This design was run with modified .lib files in place of the original ASAP7 PDK's. Gate delays, capacitances and power were changed (see the excerpt below), so these are not the results of the original ASAP7. The PDK's .lef, .gds and wire RC files are unchanged.

==> config.mk <==
export PLATFORM = asap7
export DESIGN_NAME = flush_nibble_drain
export DESIGN_NICKNAME = d
export VERILOG_FILES = /design/src/rtl/flush_nibble_drain.sv
export SDC_FILE = /design/constraint.sdc
export NUM_CORES = 1
export LEC_CHECK = 0
export BC_NLDM_LIB_FILES = /design/modified/asap7sc7p5t_AO_RVT_FF_nldm_211120.lib /design/modified/asap7sc7p5t_INVBUF_RVT_FF_nldm_220122.lib /design/modified/asap7sc7p5t_OA_RVT_FF_nldm_211120.lib /design/modified/asap7sc7p5t_SIMPLE_RVT_FF_nldm_211120.lib /design/modified/asap7sc7p5t_SEQ_RVT_FF_nldm_220123.lib
export BUFFER_PORTS_ARGS = -buffer_cell BUFx2_ASAP7_75t_R
export CORE_MARGIN = 3
export CORE_UTILIZATION = 50
export CORNER = BC
export CTS_CLUSTER_SIZE = 8
export DETAILED_ROUTE_END_ITERATION = 7
export HOLD_SLACK_MARGIN = 6.0
export PLACE_DENSITY = 0.73
export SLEW_MARGIN = 40
export SYNTH_ARGS = -nofsm -noshare
export SYNTH_HDL_FRONTEND = slang
export SYNTH_SLANG_ARGS = --single-unit
export TNS_END_PERCENT = 5
==> constraint.sdc <==
# times in ps, capacitances in fF
create_clock -name clk -period 620 [get_ports clk]
set_input_delay 124 -clock clk [delete_from_list [all_inputs] [get_ports clk]]
set_output_delay 124 -clock clk [all_outputs]
set_load 10 [all_outputs]
==> src/rtl/flush_nibble_drain.sv <==
// Drains a flushed FIFO word one nibble at a time through a valid/ready port.
// Top-of-word PAD_NIBBLE slots are trimmed. A word that arrives while busy is dropped and flagged.
module flush_nibble_drain #(
    parameter logic [3:0] PAD_NIBBLE = 4'hC,
    parameter int         NIBBLES    = 8,
    localparam int        W          = 4 * NIBBLES,
    localparam int        LEN_W      = $clog2(NIBBLES + 1),
    localparam int        IDX_W      = (NIBBLES > 1) ? $clog2(NIBBLES) : 1
) (
    input  logic             clk,
    input  logic             reset,
    input  logic [W-1:0]     flush_word_i,
    input  logic             flush_done_i,
    input  logic             out_ready_i,
    output logic             out_valid_o,
    output logic [3:0]       out_data_o,
    output logic             out_last_o,
    output logic             busy_o,
    output logic [LEN_W-1:0] word_len_o,
    output logic             empty_word_o,
    output logic             overrun_o
);

    typedef enum logic [0:0] {IDLE = 1'b0, SEND = 1'b1} state_t;

    state_t             state_q, state_d;
    logic [W-1:0]       word_q, word_d;
    logic [IDX_W-1:0]   idx_q, idx_d;
    logic [LEN_W-1:0]   len_q, len_d;
    logic               valid_q, valid_d;
    logic [3:0]         data_q, data_d;
    logic               last_q, last_d;
    logic               empty_q, empty_d;
    logic               ovr_q, ovr_d;

    logic               hs_s, drain_end_s, accept_s;
    logic [LEN_W-1:0]   cap_len_s;

    // Count pad slots downward from the top slot; the first non-pad slot stops the trim.
    function automatic logic [LEN_W-1:0] calc_len(input logic [W-1:0] w);
        logic [LEN_W-1:0] n;
        logic             stop;
        n    = LEN_W'(NIBBLES);
        stop = 1'b0;
        for (int k = NIBBLES - 1; k >= 0; k--) begin
            if (!stop && (w[4*k +: 4] == PAD_NIBBLE)) begin
                n = n - LEN_W'(1);
            end else begin
                stop = 1'b1;
            end
        end
        return n;
    endfunction

    function automatic logic [3:0] nibble_at(input logic [W-1:0] w, input logic [IDX_W-1:0] idx);
        logic [3:0] r;
        r = 4'h0;
        for (int k = 0; k < NIBBLES; k++) begin
            if (idx == IDX_W'(k)) begin
                r = w[4*k +: 4];
            end else begin
                r = r;
            end
        end
        return r;
    endfunction

    assign hs_s        = valid_q && out_ready_i;
    assign drain_end_s = hs_s && last_q;
    assign accept_s    = flush_done_i && ((state_q == IDLE) || drain_end_s);
    assign cap_len_s   = calc_len(flush_word_i);

    // State register.
    always_ff @(posedge clk or negedge reset) begin
        if (!reset) begin
            state_q <= IDLE;
        end else begin
            state_q <= state_d;
        end
    end

    // Next-state logic; a capture on the final handshake chains words with no bubble.
    always_comb begin
        state_d = state_q;
        case (state_q)
            IDLE: begin
                if (accept_s && (cap_len_s != LEN_W'(0))) state_d = SEND;
                else                                      state_d = IDLE;
            end
            SEND: begin
                if (accept_s && (cap_len_s != LEN_W'(0))) state_d = SEND;
                else if (drain_end_s)                     state_d = IDLE;
                else                                      state_d = SEND;
            end
            default: state_d = IDLE;
        endcase
    end

    // Datapath and output next values, derived from the next state so outputs are registered.
    always_comb begin
        word_d  = word_q;
        idx_d   = idx_q;
        len_d   = len_q;
        empty_d = 1'b0;
        ovr_d   = ovr_q;
        if (accept_s) begin
            word_d  = flush_word_i;
            len_d   = cap_len_s;
            idx_d   = IDX_W'(0);
            empty_d = (cap_len_s == LEN_W'(0));
        end else if (hs_s) begin
            if (last_q) idx_d = IDX_W'(0);
            else        idx_d = idx_q + IDX_W'(1);
        end else begin
            idx_d = idx_q;
        end
        if (flush_done_i && (state_q == SEND) && !drain_end_s) begin
            ovr_d = 1'b1;
        end else begin
            ovr_d = ovr_q;
        end
        valid_d = (state_d == SEND);
        data_d  = valid_d ? nibble_at(word_d, idx_d) : 4'h0;
        last_d  = valid_d && (LEN_W'(idx_d) == (len_d - LEN_W'(1)));
    end

    // Datapath and output registers.
    always_ff @(posedge clk or negedge reset) begin
        if (!reset) begin
            word_q  <= '0;
            idx_q   <= '0;
            len_q   <= '0;
            valid_q <= 1'b0;
            data_q  <= 4'h0;
            last_q  <= 1'b0;
            empty_q <= 1'b0;
            ovr_q   <= 1'b0;
        end else begin
            word_q  <= word_d;
            idx_q   <= idx_d;
            len_q   <= len_d;
            valid_q <= valid_d;
            data_q  <= data_d;
            last_q  <= last_d;
            empty_q <= empty_d;
            ovr_q   <= ovr_d;
        end
    end

    assign out_valid_o  = valid_q;
    assign out_data_o   = data_q;
    assign out_last_o   = last_q;
    assign busy_o       = (state_q == SEND);
    assign word_len_o   = len_q;
    assign empty_word_o = empty_q;
    assign overrun_o    = ovr_q;

endmodule

==> asap7_excerpts/config.mk <==
# From asap7/config.mk (excerpt)
# The design's config.mk overrides what is set with ?=.
export DONT_USE_CELLS          = *x1p*_ASAP7* *xp*_ASAP7*
export DONT_USE_CELLS          += SDF* ICG*
export IO_PLACER_H             ?= M4
export IO_PLACER_V             ?= M5
export PLACE_DENSITY ?= 0.60
export MIN_ROUTING_LAYER       ?= M2
export MIN_CLK_ROUTING_LAYER   ?= M4
export MAX_ROUTING_LAYER       ?= M7
==> asap7_excerpts/tech.lef <==
# From asap7/lef/asap7_tech_1x_201209.lef (excerpt)
LAYER M1
  TYPE ROUTING ;
  DIRECTION VERTICAL ;
  PITCH 0.036 ;
  WIDTH 0.018 ;
END M1
LAYER M2
  TYPE ROUTING ;
  DIRECTION HORIZONTAL ;
  WIDTH 0.018 ;
  PITCH 0.045 0.036 ;
END M2
LAYER M3
  TYPE ROUTING ;
  DIRECTION VERTICAL ;
  PITCH 0.036 ;
  WIDTH 0.018 ;
END M3
LAYER M4
  TYPE ROUTING ;
  DIRECTION HORIZONTAL ;
  PITCH 0.048 ;
  WIDTH 0.024 ;
END M4
LAYER M5
  TYPE ROUTING ;
  DIRECTION VERTICAL ;
  PITCH 0.048 ;
  WIDTH 0.024 ;
END M5
LAYER M6
  TYPE ROUTING ;
  DIRECTION HORIZONTAL ;
  PITCH 0.064 ;
  WIDTH 0.032 ;
END M6
LAYER M7
  TYPE ROUTING ;
  DIRECTION VERTICAL ;
  PITCH 0.064 ;
  WIDTH 0.032 ;
  TYPE ROUTING ;
  DIRECTION VERTICAL ;
END M7
# From asap7/lef/asap7sc7p5t_28_R_1x_220121a.lef (excerpt)
SITE asap7sc7p5t
  CLASS CORE ;
  SIZE 0.054 BY 0.270 ;
END asap7sc7p5t
==> asap7_excerpts/setRC.tcl <==
# From asap7/setRC.tcl (excerpt)
# Resistance in kohm and capacitance in fF, per um of wire. Final timing uses extracted values instead.
set_layer_rc -layer M2 -resistance 4.62311E-02 -capacitance 1.84542E-01
set_layer_rc -layer M3 -resistance 3.63251E-02 -capacitance 1.53955E-01
set_layer_rc -layer M4 -resistance 2.03083E-02 -capacitance 1.89434E-01
set_layer_rc -layer M5 -resistance 1.93005E-02 -capacitance 1.71593E-01
set_layer_rc -layer M6 -resistance 1.18619E-02 -capacitance 1.76146E-01
set_layer_rc -layer M7 -resistance 1.25311E-02 -capacitance 1.47030E-01
set_wire_rc -signal -resistance 3.23151E-02 -capacitance 1.73323E-01
set_wire_rc -clock -resistance 5.13971E-02 -capacitance 1.44549E-01
==> asap7_excerpts/modified/cells.lib <==
/* modified .lib (not the original values) */
/* Excerpt of the modified library that the flow read. It holds, for a selection of cell families,
   the type with the most total area after synthesis of run 1. It also covers part of the worst
   setup path after synthesis of run 1. Delay tables are given for some arcs of that path, cut to
   the rows and columns near its slews and loads. Where several tables fit an arc's edges, the
   slowest sets its delay; tables that set no delay on this path are left out. Further tables are
   examples, with their first few index points only. Units and nominal conditions, the same in each
   file, are given once. Everything else is left out. */
/* /design/modified/asap7sc7p5t_AO_RVT_FF_nldm_211120.lib (modified) */
library (asap7sc7p5t_AO_RVT_FF_nldm_211120) {
  delay_model : table_lookup;
  capacitive_load_unit (1,ff);
  leakage_power_unit : "1pW";
  time_unit : "1ps";
  voltage_unit : "1V";
  nom_voltage : 0.77;
  lu_table_template (delay_template_7x7_x1) {
    variable_1 : input_net_transition;
    variable_2 : total_output_net_capacitance;
  }
  cell (AO21x1_ASAP7_75t_R) {
    area : 0.08748;
    leakage_power () {
      value : 30.3456;
    }
    pin (Y) {
      direction : output;
      function : "(A1 * A2) + (B)";
    }
    pin (A1) {
      direction : input;
      capacitance : 0.570407;
      rise_capacitance : 0.570407;
      fall_capacitance : 0.562669;
    }
    pin (A2) {
      direction : input;
      capacitance : 0.583439;
      rise_capacitance : 0.583439;
      fall_capacitance : 0.583281;
    }
    pin (B) {
      direction : input;
      capacitance : 0.583706;
      rise_capacitance : 0.576673;
      fall_capacitance : 0.583706;
    }
  }
  cell (AO32x1_ASAP7_75t_R) {
    area : 0.11664;
    pin (Y) {
      direction : output;
      function : "(A1 * A2 * A3) + (B1 * B2)";
      timing () {
        related_pin : "A3";
        timing_sense : positive_unate;
        timing_type : combinational;
        when : "(A1 * A2 * B1 * !B2)";
        cell_fall (delay_template_7x7_x1) {
          index_1 ("10, 20, 40");
          index_2 ("0.72, 1.44");
          values ( \
            "34.7086, 38.447", \
            "38.3471, 42.0866", \
            "44.6555, 48.4156" \
          );
        }
      }
      timing () {
        related_pin : "B1";
        timing_sense : positive_unate;
        timing_type : combinational;
        when : "(A1 * A2 * !A3 * B2)";
        cell_fall (delay_template_7x7_x1) {
          index_1 ("10, 20");
          index_2 ("0.72, 1.44");
          values ( \
            "32.8211, 36.5391", \
            "37.4915, 41.2052" \
          );
        }
      }
    }
    pin (A1) {
      direction : input;
      capacitance : 0.511458;
      rise_capacitance : 0.50695;
      fall_capacitance : 0.511458;
    }
    pin (A2) {
      direction : input;
      capacitance : 0.432158;
      rise_capacitance : 0.432158;
      fall_capacitance : 0.429077;
    }
    pin (A3) {
      direction : input;
      capacitance : 0.476052;
      rise_capacitance : 0.476052;
      fall_capacitance : 0.472725;
    }
    pin (B1) {
      direction : input;
      capacitance : 0.447036;
      rise_capacitance : 0.446346;
      fall_capacitance : 0.447036;
    }
    pin (B2) {
      direction : input;
      capacitance : 0.407642;
      rise_capacitance : 0.407642;
      fall_capacitance : 0.402919;
    }
  }
  cell (AO33x2_ASAP7_75t_R) {
    area : 0.1458;
    pin (Y) {
      direction : output;
      function : "(A1 * A2 * A3) + (B1 * B2 * B3)";
      timing () {
        related_pin : "A3";
        timing_sense : positive_unate;
        timing_type : combinational;
        when : "(A1 * A2 * B1 * B2 * !B3)";
        cell_fall (delay_template_7x7_x1) {
          index_1 ("20, 40");
          index_2 ("1.44, 2.88, 5.76");
          values ( \
            "51.5583, 56.15, 63.4029", \
            "58.5823, 63.1843, 70.4048" \
          );
        }
      }
    }
    pin (A1) {
      direction : input;
      capacitance : 0.502184;
      rise_capacitance : 0.497682;
      fall_capacitance : 0.502184;
    }
    pin (A2) {
      direction : input;
      capacitance : 0.442952;
      rise_capacitance : 0.442952;
      fall_capacitance : 0.440479;
    }
    pin (A3) {
      direction : input;
      capacitance : 0.473696;
      rise_capacitance : 0.473696;
      fall_capacitance : 0.47052;
    }
    pin (B1) {
      direction : input;
      capacitance : 0.533012;
      rise_capacitance : 0.532636;
      fall_capacitance : 0.533012;
    }
    pin (B2) {
      direction : input;
      capacitance : 0.479405;
      rise_capacitance : 0.479405;
      fall_capacitance : 0.473103;
    }
    pin (B3) {
      direction : input;
      capacitance : 0.499076;
      rise_capacitance : 0.499076;
      fall_capacitance : 0.491994;
    }
  }
}
/* /design/modified/asap7sc7p5t_INVBUF_RVT_FF_nldm_220122.lib (modified) */
library (asap7sc7p5t_INVBUF_RVT_FF_nldm_211120) {
  lu_table_template (delay_template_7x7_x1) {
    variable_1 : input_net_transition;
    variable_2 : total_output_net_capacitance;
  }
  cell (BUFx2_ASAP7_75t_R) {
    area : 0.0729;
    pin (Y) {
      direction : output;
      function : "A";
      timing () {
        related_pin : "A";
        timing_sense : positive_unate;
        timing_type : combinational;
        cell_fall (delay_template_7x7_x1) {
          index_1 ("5, 10");
          index_2 ("5.76, 11.52, 23.04");
          values ( \
            "17.6731, 23.9903, 36.2377", \
            "19.1385, 25.4538, 37.7148" \
          );
        }
      }
    }
    pin (A) {
      direction : input;
      capacitance : 0.530879;
      rise_capacitance : 0.530879;
      fall_capacitance : 0.53057;
    }
  }
  cell (BUFx6f_ASAP7_75t_R) {
    area : 0.1458;
    leakage_power () {
      value : 146.121;
    }
    pin (Y) {
      direction : output;
      function : "A";
    }
    pin (A) {
      direction : input;
      capacitance : 1.22651;
      rise_capacitance : 1.22651;
      fall_capacitance : 1.22325;
    }
  }
  cell (INVx1_ASAP7_75t_R) {
    area : 0.04374;
    leakage_power () {
      value : 16.6343;
    }
    pin (Y) {
      direction : output;
      function : "!A";
      timing () {
        related_pin : "A";
        timing_sense : negative_unate;
        timing_type : combinational;
        cell_rise (delay_template_7x7_x1) {
          index_1 ("5, 10");
          index_2 ("0.72, 1.44, 2.88");
          values ( \
            "4.58177, 6.32393, 9.73535", \
            "5.88563, 7.80744, 11.2035" \
          );
        }
      }
    }
    pin (A) {
      direction : input;
      capacitance : 0.615344;
      rise_capacitance : 0.61531;
      fall_capacitance : 0.615344;
    }
  }
}
/* /design/modified/asap7sc7p5t_OA_RVT_FF_nldm_211120.lib (modified) */
library (asap7sc7p5t_OA_RVT_FF_nldm_211120) {
  lu_table_template (delay_template_7x7_x1) {
    variable_1 : input_net_transition;
    variable_2 : total_output_net_capacitance;
  }
  power_lut_template (power_template_7x7_x1) {
    variable_1 : input_transition_time;
    variable_2 : total_output_net_capacitance;
  }
  cell (OA21x2_ASAP7_75t_R) {
    area : 0.10206;
    leakage_power () {
      value : 46.1733;
    }
    pin (Y) {
      direction : output;
      function : "(A1 * B) + (A2 * B)";
      internal_power () {
        related_pin : "B";
        when : "(!A1 * A2)";
        rise_power (power_template_7x7_x1) {
          index_1 ("5, 10, 20");
          index_2 ("1.44, 2.88");
          values ( \
            "0.238788, 0.249839", \
            "0.232299, 0.242617", \
            "0.227069, 0.234452" \
          );
        }
      }
    }
    pin (A1) {
      direction : input;
      capacitance : 0.531787;
      rise_capacitance : 0.524703;
      fall_capacitance : 0.531787;
    }
    pin (A2) {
      direction : input;
      capacitance : 0.557701;
      rise_capacitance : 0.557701;
      fall_capacitance : 0.557642;
    }
    pin (B) {
      direction : input;
      capacitance : 0.547236;
      rise_capacitance : 0.547236;
      fall_capacitance : 0.541157;
    }
  }
  cell (OA31x2_ASAP7_75t_R) {
    area : 0.2187;
    pin (Y) {
      direction : output;
      function : "(A1 * B1) + (A2 * B1) + (A3 * B1)";
      timing () {
        related_pin : "A3";
        timing_sense : positive_unate;
        timing_type : combinational;
        cell_fall (delay_template_7x7_x1) {
          index_1 ("5, 10, 20, 40");
          index_2 ("1.44, 2.88, 5.76");
          values ( \
            "23.5513, 27.1416, 33.0746", \
            "25.3285, 28.9122, 34.8594", \
            "29.2262, 32.7959, 38.6991", \
            "34.671, 38.3579, 44.4584" \
          );
        }
      }
    }
    pin (A1) {
      direction : input;
      capacitance : 0.840099;
      rise_capacitance : 0.824509;
      fall_capacitance : 0.840099;
    }
    pin (A2) {
      direction : input;
      capacitance : 0.843803;
      rise_capacitance : 0.830118;
      fall_capacitance : 0.843803;
    }
    pin (A3) {
      direction : input;
      capacitance : 0.996473;
      rise_capacitance : 0.996473;
      fall_capacitance : 0.995106;
    }
    pin (B1) {
      direction : input;
      capacitance : 0.478301;
      rise_capacitance : 0.478301;
      fall_capacitance : 0.47183;
    }
  }
}
/* /design/modified/asap7sc7p5t_SIMPLE_RVT_FF_nldm_211120.lib (modified) */
library (asap7sc7p5t_SIMPLE_RVT_FF_nldm_250407) {
  lu_table_template (delay_template_7x7) {
    variable_1 : input_net_transition;
    variable_2 : total_output_net_capacitance;
  }
  power_lut_template (power_template_7x7) {
    variable_1 : input_transition_time;
    variable_2 : total_output_net_capacitance;
  }
  cell (AND3x1_ASAP7_75t_R) {
    area : 0.08748;
    cell_leakage_power : 24.5033;
    leakage_power () {
      value : 24.5033;
    }
    pin (Y) {
      direction : output;
      function : "(A * B * C)";
      timing () {
        related_pin : "A";
        timing_sense : positive_unate;
        timing_type : combinational;
        cell_rise (delay_template_7x7) {
          index_1 ("5, 10");
          index_2 ("0.72, 1.44, 2.88");
          values ( \
            "17.9585, 20.8772, 25.8611", \
            "19.3902, 22.2927, 27.2689" \
          );
        }
      }
    }
    pin (A) {
      direction : input;
      capacitance : 0.607589;
      rise_capacitance : 0.606752;
      fall_capacitance : 0.607589;
    }
    pin (B) {
      direction : input;
      capacitance : 0.569576;
      rise_capacitance : 0.569576;
      fall_capacitance : 0.559187;
    }
    pin (C) {
      direction : input;
      capacitance : 0.600238;
      rise_capacitance : 0.600238;
      fall_capacitance : 0.589135;
    }
  }
  cell (NAND2x1_ASAP7_75t_R) {
    area : 0.08748;
    cell_leakage_power : 32.8603;
    leakage_power () {
      value : 32.8603;
    }
    pin (Y) {
      direction : output;
      function : "(!A) + (!B)";
      timing () {
        related_pin : "A";
        timing_sense : negative_unate;
        timing_type : combinational;
        cell_rise (delay_template_7x7) {
          index_1 ("5, 10");
          index_2 ("0.72, 1.44, 2.88");
          values ( \
            "8.53043, 10.7329, 15.0142", \
            "10.3334, 12.549, 16.8595" \
          );
        }
      }
      internal_power () {
        related_pin : "B";
        rise_power (power_template_7x7) {
          index_1 ("5, 10");
          index_2 ("0.72, 1.44");
          values ( \
            "0.31338, 0.342626", \
            "0.285821, 0.311195" \
          );
        }
      }
    }
    pin (A) {
      direction : input;
      capacitance : 0.960292;
      rise_capacitance : 0.960292;
      fall_capacitance : 0.930326;
    }
    pin (B) {
      direction : input;
      capacitance : 0.961689;
      rise_capacitance : 0.960257;
      fall_capacitance : 0.961689;
    }
  }
  cell (NOR2x1_ASAP7_75t_R) {
    area : 0.08748;
    cell_leakage_power : 26.1476;
    leakage_power () {
      value : 26.1476;
    }
    pin (Y) {
      direction : output;
      function : "(!A * !B)";
      timing () {
        related_pin : "A";
        timing_sense : negative_unate;
        timing_type : combinational;
        cell_rise (delay_template_7x7) {
          index_1 ("5, 10, 20");
          index_2 ("0.72, 1.44");
          values ( \
            "6.52121, 8.33682", \
            "7.69256, 9.56612", \
            "9.20163, 11.4354" \
          );
        }
      }
    }
    pin (A) {
      direction : input;
      capacitance : 1.03497;
      rise_capacitance : 1.00011;
      fall_capacitance : 1.03497;
    }
    pin (B) {
      direction : input;
      capacitance : 1.04898;
      rise_capacitance : 1.04898;
      fall_capacitance : 1.04712;
    }
  }
  cell (OR3x1_ASAP7_75t_R) {
    area : 0.08748;
    cell_leakage_power : 32.763;
    leakage_power () {
      value : 32.763;
    }
    pin (Y) {
      direction : output;
      function : "(A) + (B) + (C)";
      timing () {
        related_pin : "A";
        timing_sense : positive_unate;
        timing_type : combinational;
        cell_rise (delay_template_7x7) {
          index_1 ("5, 10");
          index_2 ("0.72, 1.44");
          values ( \
            "11.5832, 13.9967", \
            "13.215, 15.6315" \
          );
        }
      }
    }
    pin (A) {
      direction : input;
      capacitance : 0.522956;
      rise_capacitance : 0.522956;
      fall_capacitance : 0.521974;
    }
    pin (B) {
      direction : input;
      capacitance : 0.49055;
      rise_capacitance : 0.481168;
      fall_capacitance : 0.49055;
    }
    pin (C) {
      direction : input;
      capacitance : 0.517014;
      rise_capacitance : 0.50653;
      fall_capacitance : 0.517014;
    }
  }
  cell (TIEHIx1_ASAP7_75t_R) {
    area : 0.04374;
    cell_leakage_power : 0.614041;
    leakage_power () {
      value : 0.614041;
    }
    pin (H) {
      direction : output;
      function : "1";
    }
  }
  cell (XNOR2x2_ASAP7_75t_R) {
    area : 0.16038;
    cell_leakage_power : 72.5516;
    leakage_power () {
      value : 72.5516;
    }
    pin (Y) {
      direction : output;
      function : "(A * B) + (!A * !B)";
      timing () {
        related_pin : "A";
        timing_sense : non_unate;
        timing_type : combinational;
        cell_rise (delay_template_7x7) {
          index_1 ("5, 10, 20");
          index_2 ("1.44, 2.88");
          values ( \
            "23.6382, 26.2231", \
            "24.9554, 27.5464", \
            "27.2607, 29.8484" \
          );
        }
      }
    }
    pin (A) {
      direction : input;
      capacitance : 0.865792;
      rise_capacitance : 0.860664;
      fall_capacitance : 0.865792;
    }
    pin (B) {
      direction : input;
      capacitance : 0.811472;
      rise_capacitance : 0.811472;
      fall_capacitance : 0.734574;
    }
  }
}
/* /design/modified/asap7sc7p5t_SEQ_RVT_FF_nldm_220123.lib (modified) */
library (asap7sc7p5t_SEQ_RVT_FF_nldm_220123) {
  lu_table_template (delay_template_7x7) {
    variable_1 : input_net_transition;
    variable_2 : total_output_net_capacitance;
  }
  power_lut_template (passive_power_template_7x1) {
    variable_1 : input_transition_time;
  }
  cell (DFFASRHQNx1_ASAP7_75t_R) {
    area : 0.37908;
    leakage_power () {
      value : 91.5221;
    }
    pin (QN) {
      direction : output;
      function : "IQN";
      timing () {
        related_pin : "CLK";
        timing_sense : non_unate;
        timing_type : rising_edge;
        cell_rise (delay_template_7x7) {
          index_1 ("5, 10");
          index_2 ("0.72, 1.44, 2.88");
          values ( \
            "45.0716, 49.3805, 56.4926", \
            "46.92, 51.2412, 58.3567" \
          );
        }
      }
    }
    pin (CLK) {
      direction : input;
      capacitance : 0.503152;
      rise_capacitance : 0.503152;
      fall_capacitance : 0.502958;
      internal_power () {
        when : "(!D * !RESETN * !SETN * !QN)";
        rise_power (passive_power_template_7x1) {
          index_1 ("5, 10");
          values ( \
            "0.27429, 0.270321" \
          );
        }
      }
    }
    pin (D) {
      direction : input;
      capacitance : 0.623429;
      rise_capacitance : 0.623429;
      fall_capacitance : 0.620511;
    }
    pin (RESETN) {
      direction : input;
      capacitance : 0.802909;
      rise_capacitance : 0.802909;
      fall_capacitance : 0.800303;
    }
    pin (SETN) {
      direction : input;
      capacitance : 1.16446;
      rise_capacitance : 1.16211;
      fall_capacitance : 1.16446;
    }
    ff (IQN,IQNN) {
      clear : "!SETN";
      clocked_on : "CLK";
      next_state : "!D";
      preset : "!RESETN";
    }
  }
}
Results with the modified .lib:
== Cells and area after synthesis of run 1, for the excerpt's cell types ==
{| class="wikitable"
|+ Instances and area
! cell type !! number !! total area (µm²)
|-
| DFFASRHQNx1 || 47 || 17.817
|-
| NAND2x1 || 36 || 3.149
|-
| OA21x2 || 28 || 2.858
|-
| INVx1 || 36 || 1.575
|-
| AND3x1 || 14 || 1.225
|-
| AO21x1 || 12 || 1.050
|-
| AO32x1 || 9 || 1.050
|-
| OA31x2 || 4 || 0.875
|-
| OR3x1 || 7 || 0.612
|-
| BUFx6f || 4 || 0.583
|-
| NOR2x1 || 6 || 0.525
|-
| XNOR2x2 || 2 || 0.321
|-
| BUFx2 || 4 || 0.292
|-
| AO33x2 || 1 || 0.146
|-
| TIEHIx1 || 1 || 0.044
|-
| types not in the excerpt (28) || 74 || 8.471
|-
| all cells || 285 || 40.591
|}

== Worst setup path after synthesis of run 1, arc by arc ==
No wires, ideal clock.

* Path kind: in2reg
* Input arrival: 124.0 ps

{| class="wikitable"
|+ Arc by arc
! cell type !! arc !! transitions !! slew at the input (ps) !! load capacitance (fF) !! arc delay (ps) !! arrival at the output (ps)
|-
| BUFx2 || A to Y || fall to fall || 0.0 || 6.99 || 17.6 || 141.6
|-
| AO21x1 || B to Y || fall to fall || 18.4 || 0.45 || 25.7 || 167.3
|-
| AO32x1 || B1 to Y || fall to fall || 10.2 || 0.58 || 32.2 || 199.5
|-
| AO21x1 || B to Y || fall to fall || 12.4 || 2.53 || 32.7 || 232.2
|-
| AO33x2 || A3 to Y || fall to fall || 23.6 || 0.47 || 49.7 || 281.9
|-
| AO32x1 || A3 to Y || fall to fall || 13.3 || 1.00 || 37.3 || 319.2
|-
| OA31x2 || A3 to Y || fall to fall || 15.2 || 0.62 || 25.3 || 344.5
|}

* Arrival: 344.5 ps
* Data required time: 612.3 ps
* Setup slack: 267.7 ps

Results with the modified .lib:
==> results.toml, run 1 <==
[clocking]
cts_tree = "built"
cts.htree.levels = 2
cts_num_sinks = 47
clkTransAtPathRegs_ps = 29
cts.repair_timing.setup_buffer_count = 0
cts_made_buffers = 5
clk_path_buf_depth = 2
clkLatencyLatePin_ps = 38
post_cts.resized_instances = 0
cts.root.buffer_cell = "BUFx2"
post_cts_hold_buffer_count = 0

[sta]
period_share_pct = 63.5
drv_slew = 0
final.min_clock_period_ps = 394
final-hold-violation-count = 0
finClkSkew_ps = 3.61
rsz_0062_raised_after_global_routing = "no"
fmaxAchievable_ghz = 2.54
timing.final.setup_violations = 0
tightest_slew_ps = 143
slew_headroom_pct = 55.3
final.setup.tns_ps = 0

[die]
die_area_sq_um = 225
pin_count = 49
rows = 32
die_height_um = 15.0
area_of_the_placeable_core_sq_um = 77.4
initial_utilization_pct = 52.4
die_w_um = 15.0

[power_and_ir_drop]
power_per_cell_area_nw_per_um2 = 5900
total_power_mw = 0.280
vdd_ir_drop_max_mv = 1.88
total_leakage_power_nw = 11.7

[yosys]
synthesis.yosys.warnings = 1
post-synth-top-count-cell = "DFFASRHQNx1"
synthTopCellsByArea = "DFFASRHQNx1 44%, NAND2x1 7.8%, OA21x2 7.0%"
syn_inst = 285
yosys-top-cells-count = "47 x DFFASRHQNx1, 36 x INVx1, 36 x NAND2x1, 28 x OA21x2, 14 x AND3x1"
synth_seq_cells = 47
seq_area_frac_synth_pct = 43.9
synth_area_leader = "DFFASRHQNx1"
ys_dominant_reg_cell = "DFFASRHQNx1"
synth_top_area_share_pct = 43.9
post_synth.cell_area_avg_sq_um = 0.142
synth_async_sr_flop_share_pct = 100
mappedNetlistArea_sq_um = 40.6
yosysUniqueCellTypes = 43

[global_route]
groute.usage.overall_pct = 5.24
grt-ovfl-total = 0
grt_first_pass_wirelength_mm = 1.52
grt_max_degree = 48
vias_in_the_first_global_route = 2828

[worst_hold_path]
hold_path_cells = 1
hold_path.class = "reg2reg"
worstHoldStart = "word_q[22]"
hold_end = "word_q[22]"

[route]
detail_route.wirelength_um = 998
wl_per_cell_um = 2.27
via_count_of_the_routed_design = 3039
number_of_nets_with_antenna_violations_after_routing = 0
detailedRoute.firstPassIterationCount = 3
drc = 0
vias_per_cell = 6.91
drt_initial_violations = 84

[run_status]
status = "completed"

[worst_setup_path]
worst-r2r-cell-count = 7
worst_ep_required_time_ps = 654
worst-endpoint-arrival_ps = 427
critical_path_class = "in2reg"
critical_path.startpoint_type = "input pin"
endpoint_kind = "flop"
r2r-start = "out_valid_o"
rr_endpoint = "out_data_o[0]"
critical_path_peak_fanout = 35
ff2ff_setup_slack_ps = 228

[placement]
numPortBuffers = 48
hpwlAfterDp_um = 794
placer_congestion = 0.551

[finish]
syn2layout_area_growth_pct = 16.7
n_antenna_cell = 0
drive_gt1_share_pct = 33.5
finalNetCount = 411

[flow_run]
max_cap_violations = 0
[report_power, final]
| part | switching, mW | leakage (nW) | total, mW | internal (mW) |
|---|---|---|---|---|
| combinational | 0.0704 | 8.68 | 0.134 | 0.0635 |
| sequential | 0.00512 | 2.83 | 0.0940 | 0.0889 |
| clock | 0.0383 | 0.196 | 0.0517 | 0.0134 |
| total | 0.114 | 11.7 | 0.280 | 0.166 |
[metal layers]
metal	vias to the layer above	track usage [%]	routed length, um	part of all wire (%)
M6	0	0	0	0
M1	1137	-	-	-
M7	-	0	0	0
M2	1667	11.5	349	35
M3	205	9.52	446	45
M4	30	2.52	140	14
M5	0	2.24	62	6.2
[layout by cell type, fill, tap and decap left out, types with 4 or more instances in the layout]
master	instances
AO21x1	12
OAI21x1	5
OR2x2	4
AO32x1	9
AO22x1	4
AND2x2	13
OA211x2	8
OA31x2	4
BUFx2	54
OR3x1	7
OA21x2	28
INVx1	36
DFFASRHQNx1	47
TIEHIx1	47
NOR2x1	6
NAND2x1	36
AND4x1	4
AND3x1	14
AND5x1	5
OR4x1	5
[sequential cells by signal, indices dropped and copies added (netlist names)]
register,flops
empty_word_o,1
out_last_o,1
out_data_o,4
out_valid_o,1
word_q,32
overrun_o,1
idx_q,3
word_len_o,4
[final cells by class]
type                    instances  area, sq um
well taps                      64         1.87
multi-input cells             187         19.7
fillers                       451         30.1
clock inverters                 2        0.146
repair buffers                 49         3.59
flip-flops and latches         47         17.8
inverters                      38         1.78
clock buffers                   6        0.437
tie cells                      47         2.06
[through the flow]
stage | cells | hold WS, ps | area (sq um) | setup slack [ps] | utilization [%]
after global routing | 440 | 50.0 | 47.4 | 219 | 61.2
after detailed placement | 432 | 49.4 | 46.8 | 190 | 60.4
after CTS | 440 | 49.0 | 47.4 | 233 | 61.2
final | 440 | 49.6 | 47.4 | 226 | 61.2
after floorplan | 331 | 47.0 | 42.6 | 268 | -
after global placement | 432 | 48.7 | 46.8 | 196 | 60.4
[worst max-delay path, stage by stage]
cell and delay (ps):
BUFx2 16, AO21x1 51, NAND2x2 64, BUFx3 42, NAND2x1 13, OA211x2 42, OR4x1 34, OA31x2 26
[worst max-delay path by stage]
stage | start | to | slack (ps)
3_5_place_dp | out_ready_i | out_data_o[0] | 190
2_1_floorplan | flush_done_i | out_data_o[1] | 268
3_3_place_gp | out_ready_i | out_data_o[0] | 196
6_report | out_ready_i | out_data_o[0] | 226
5_1_grt | out_valid_o | out_data_o[0] | 219
4_1_cts | out_ready_i | out_data_o[3] | 233
[cells by family after synthesis]
group | after synthesis | synth area share, %
flops | 47 | 43.9
other cells | 1 | 0.108
simple gates | 102 | 23.5
compound gates | 82 | 23.8
xor+xnor | 3 | 1.19
buf+inv | 50 | 7.47
Note: power is estimated with default switching activity, not from simulation.
==> run 2, diff against run 1 <==
Settings changed: ABC_AREA set to 1.
Clock period 620 ps to 365 ps, I/O delays scaled along.
Results with the modified .lib:
==> run 2 against run 1 <==
- sequential share of layout area down 2.6 points
- clock-buffer cell count unchanged
- total power rose to 4.3 times the previous value
- via count down 4.0%
- critical endpoint is now out_data_o[3]
- highest routed layer unchanged
- wire length down 8.4%
- setup slack worse by 160 ps
- first-iteration DRC count down 37%
==> results.toml, run 2 <==
[flow_run]
max_cap_violations = 0

[global_route]
global_route.usage.m3_pct = 8.37
grt_first_pass_wirelength_mm = 1.43
vias_in_the_first_global_route = 2722
groute.usage.overall_pct = 4.78
grt_util_m4_pct = 2.48
groute.layer.m2.usage_pct = 10.9
grt-ovfl-total = 0
top_usage_layer = "M2"
grt_max_degree = 48

[yosys]
yosysUniqueCellTypes = 30
yosys-top-cells-count = "74 x NOR2x1, 59 x INVx1, 47 x DFFASRHQNx1, 39 x NAND2x1, 19 x AO21x1"
ys_dominant_reg_cell = "DFFASRHQNx1"
post-synth-top-count-cell = "NOR2x1"
synth_top_area_share_pct = 40.7
mappedNetlistArea_sq_um = 43.7
syn_inst = 338
synth_seq_cells = 47
synthTopCellsByArea = "DFFASRHQNx1 41%, NOR2x1 15%, NAND2x1 7.8%"
synth_area_leader = "DFFASRHQNx1"
seq_area_frac_synth_pct = 40.7
synth_async_sr_flop_share_pct = 100
synthesis.yosys.warnings = 1
post_synth.cell_area_avg_sq_um = 0.129

[finish]
max_flop_register = "word_q"
final_cell_mix = "74 x NOR2x1, 59 x INVx1, 53 x BUFx2, 47 x DFFASRHQNx1, 47 x TIEHIx1"
final_common_cell = "NOR2x1"
finalNetCount = 467
largest_reg_flops = 32
drive_gt1_share_pct = 25.9
syn2layout_area_growth_pct = 16.3
n_antenna_cell = 0
design_area_sq_um = 50.9

[die]
pin_count = 49
area_of_the_placeable_core_sq_um = 82.8
initial_utilization_pct = 52.9
rows = 33
die_w_um = 15.4
die_height_um = 15.4
die_area_sq_um = 236

[clocking]
clkLatencyLatePin_ps = 39
cts_tree = "built"
clk_path_buf_depth = 2
cts_num_sinks = 47
post_cts.resized_instances = 0
cts.htree.levels = 2
cts_made_buffers = 5
cts.root.buffer_cell = "BUFx2"
cts.repair_timing.setup_buffer_count = 0
clkTransAtPathRegs_ps = 30
post_cts_hold_buffer_count = 0

[placement]
numPortBuffers = 48
hpwlAfterDp_um = 754
dpl_cell_area_sq_um = 50.2
placer_congestion = 0.568

[route]
vias_per_cell = 5.86
m3WireLength_um = 386
via_count_of_the_routed_design = 2918
detail_route.wirelength_um = 914
number_of_nets_with_antenna_violations_after_routing = 0
dr_wl_m4_um = 100
detailedRoute.firstPassIterationCount = 3
drc = 0
wl_per_cell_um = 1.84
drt_initial_violations = 53
wl_m2_um = 379

[worst_setup_path]
critical-path-slowest-cell = "DFFASRHQNx1"
r2r-start = "out_valid_o"
critical_path_peak_fanout = 20
critical_path.startpoint_type = "flop"
worst_path_largest_cell_delay_ps = 68
path_cells = "NOR2x2, NAND2x2, NAND2x2, NAND2x2, BUFx3, NOR2x1, AO21x1, INVx1, NAND2x1, OA21x2, NAND2x1, NOR2x1, NOR2x1"
endpoint_kind = "flop"
critical_path_class = "reg2reg"
ff2ff_setup_slack_ps = 63
crit_start = "out_valid_o"
worst_ep_required_time_ps = 388
worst-endpoint-arrival_ps = 325

[sta]
slew_headroom_pct = 49.4
period_share_pct = 82.8
final-hold-violation-count = 0
drv_slew = 0
timing.final.setup_violations = 0
final.min_clock_period_ps = 302
fmaxAchievable_ghz = 3.31
finClkSkew_ps = 4.49
tightest_slew_ps = 162
final.setup.tns_ps = 0
rsz_0062_raised_after_global_routing = "no"

[worst_hold_path]
hold_path.class = "in2async"

[run_status]
status = "completed"

[power_and_ir_drop]
power_per_cell_area_nw_per_um2 = 23800
total_power_mw = 1.21
vdd_ir_drop_max_mv = 4.84
total_leakage_power_nw = 12.1
==> run 2: cells by family (layout without fill, tap and decap cells) <==
group | Yosys count | in the layout | synth area share, %
buf+inv | 76 | 124 | 9.73
compound gates | 55 | 55 | 13.1
xor+xnor | 3 | 3 | 1.13
flops | 47 | 47 | 40.7
other cells | 1 | 47 | 0.100
simple gates | 156 | 156 | 35.2
==> run 2: worst paths after layout <==
kind                       cells past startpoint            end
max                                           13  out_data_o[3]
min                                            1     word_q[28]
max reg2reg                                   13  out_data_o[3]
min reg2reg                                    2      overrun_o
max in group asynchronous                      1     word_q[31]
min in group clk                               2     word_q[16]
==> run 2: cell type report <==
class / count / area [sq um]
Fill cell: 461 / 31.9
Timing Repair Buffer: 49 / 3.59
Multi-Input combinational cell: 214 / 21.6
Sequential cell: 47 / 17.8
Clock buffer: 6 / 0.481
Tie cell: 47 / 2.06
Inverter: 67 / 3.18
Clock inverter: 2 / 0.190
Tap cell: 66 / 1.92
==> run 2: per-stage QoR <==
stage | cells | setup slack, ps | hold slack, ps | util (%)
global placement | 490 | 52.4 | 56.9 | 60.6
detailed placement | 490 | 47.1 | 57.2 | 60.6
global route | 498 | 49.6 | 45.8 | 61.5
finish | 498 | 62.6 | 39.7 | 61.5
CTS | 498 | 66.3 | 50.5 | 61.5
floorplan | 384 | 90.2 | 52.4 | -
==> run 2: critical path: cells and delay by family, from the launching register on <==
kind,cells,cell delay [ps]
buffers and inverters,2,39
DFF,1,68
and+or+nand+nor,9,123
AOI/OAI and AO/OA,2,45
==> run 2: per-layer routing <==
layer | part of all wire (%) | vias to the layer above
M1 | - | 1164
M7 | 0 | -
M5 | 5.4 | 0
M6 | 0 | 0
M4 | 11 | 28
M2 | 41 | 1581
M3 | 42 | 145
==> run 2: report_power, final <==
part           switching (mW)  internal (mW)  total, mW
clock network          0.0671         0.0269     0.0940
logic                   0.485          0.325      0.810
registers              0.0344          0.274      0.308
==> run 3, diff against run 2 <==
Clock period 365 ps to 310 ps, I/O delays scaled along.
Results with the modified .lib:
==> run 3 against run 2 <==
- cell area grew 0.86%
- total power up 21%
- critical path type unchanged
- clock skew rose by 0.29 ps
- wire length shrank 1.2%
- largest power group unchanged
==> results.toml, run 3 (same netlist as run 2, synthesis figures left out) <==
[run_status]
status = "completed"

[power_and_ir_drop]
vdd_ir_drop_max_mv = 6.32
power_per_cell_area_nw_per_um2 = 28500
total_leakage_power_nw = 12.4
total_power_mw = 1.46

[clocking]
post_cts.resized_instances = 0
cts.repair_timing.setup_buffer_count = 0
cts_num_sinks = 47
cts_made_buffers = 5
cts.htree.levels = 2
post_cts_hold_buffer_count = 0
clk_path_buf_depth = 2
clkTransAtPathRegs_ps = 31
clkLatencyLatePin_ps = 39
cts.root.buffer_cell = "BUFx2"
cts_tree = "built"

[die]
die_w_um = 15.4
die_height_um = 15.4
rows = 33
area_of_the_placeable_core_sq_um = 82.8
pin_count = 49
initial_utilization_pct = 52.9
die_area_sq_um = 236

[finish]
final_common_cell = "NOR2x1"
finalNetCount = 468
final_cell_mix = "74 x NOR2x1, 59 x INVx1, 53 x BUFx2, 47 x DFFASRHQNx1, 47 x TIEHIx1"
drive_gt1_share_pct = 26.1
max_flop_register = "word_q"
largest_reg_flops = 32
stdcell_count = 499
syn2layout_area_growth_pct = 17.3
n_antenna_cell = 0

[sta]
slew_headroom_pct = 54.3
period_share_pct = 93.6
final-hold-violation-count = 0
finalHoldWorstSlack_ps = 36.2
final.min_clock_period_ps = 290
tightest_slew_ps = 146
drv_slew = 0
finClkSkew_ps = 4.78
fmaxAchievable_ghz = 3.45
post-route-worst-setup-slack_ps = 19.7
rsz_0062_raised_after_global_routing = "no"
timing.final.setup_violations = 0
final.setup.tns_ps = 0

[worst_setup_path]
worst-endpoint-arrival_ps = 325
critical_path_class = "reg2reg"
cp.buffers_inverters = 1
endpoint_kind = "flop"
timing.critical_path.max_delay_family = "simple AND/OR/NAND/NOR gates"
worst_ep_required_time_ps = 345
critical_path_peak_fanout = 46
path_cells = "NOR2x2, NAND2x2, NAND2x2, NAND2x2, INVx8, AO21x2, NAND2x1, OA21x2, NAND2x1, NOR2x1, NOR2x1"
critical-path-slowest-cell = "DFFASRHQNx1"
critPathMostFrequentCell = "NAND2x2"
critical_path.startpoint_type = "flop"
worst_path_largest_cell_delay_ps = 68

[placement]
hpwlAfterDp_um = 744
post-place-ws_ps = 19.4
placer_congestion = 0.570
placedCellCount = 491
numPortBuffers = 48

[flow_run]
max_cap_violations = 0

[worst_hold_path]
hold_path.class = "in2async"

[route]
drc = 0
vias_per_cell = 5.90
detailedRoute.firstPassIterationCount = 4
drt_initial_violations = 75
detail_route.wirelength_um = 903
number_of_nets_with_antenna_violations_after_routing = 0
wl_per_cell_um = 1.81
via_count_of_the_routed_design = 2942

[global_route]
grt_max_degree = 48
grt_first_pass_wirelength_mm = 1.39
groute.usage.overall_pct = 4.67
vias_in_the_first_global_route = 2715
grt-ovfl-total = 0
==> run 3: cell types whose count changed in the layout (fill, tap and decap cells not counted) <==
cell | before | now
BUFx24 | 0 | 1
BUFx3 | 1 | 2
INVx3 | 4 | 3
INVx5 | 0 | 1
INVx6 | 1 | 0
==> run 3: final timing paths <==
kind	startpoint	to	slack, ps	cells past startpoint
min in group clk	flush_done_i	overrun_o	40	2
worst min-delay path	reset	word_len_o[2]	36	1
worst max-delay path	out_valid_o	out_data_o[1]	20	11
worst max register to register	out_valid_o	out_data_o[1]	20	11
max in group asynchronous	reset	idx_q[2]	241	1
worst min register to register	word_q[6]	word_q[6]	57	2
==> run 3: stage by stage <==
| step | util, % | instance area [sq um] |
|---|---|---|
| floorplan | - | 45.8 |
| global placement | 60.7 | 50.3 |
| detailed placement | 60.7 | 50.3 |
| CTS | 62.0 | 51.3 |
| global route | 62.0 | 51.3 |
| finish | 62.0 | 51.3 |
==> run 3: report_power, final <==
group          internal (mW)  leakage, nW  total, mW  switching [mW]
combinational          0.384         9.26      0.957           0.572
clock                 0.0655        0.468      0.145          0.0794
sequential             0.322         2.69      0.362          0.0393
total                  0.772         12.4       1.46           0.691
==> run 3: layer usage <==
metal  part of all wire [%]  wire length, um  vias up  track usage [%]
M5                      5.4               49        0             1.77
M7                        0                0        -                0
M3                       43              387      181             8.28
M4                       14              122       28             2.53
M2                       38              343     1567             10.4
M6                        0                0        0                0
M1                        -                -     1166                -
==> run 3: layout make-up <==
type,count,area (sq um)
tie cells,47,2.06
clock inverters,1,0.102
inverters,67,3.18
repair buffers,50,3.67
clock buffers,7,0.919
well taps,66,1.92
multi-input cells,214,21.6
flip-flops and latches,47,17.8
fillers,486,31.5
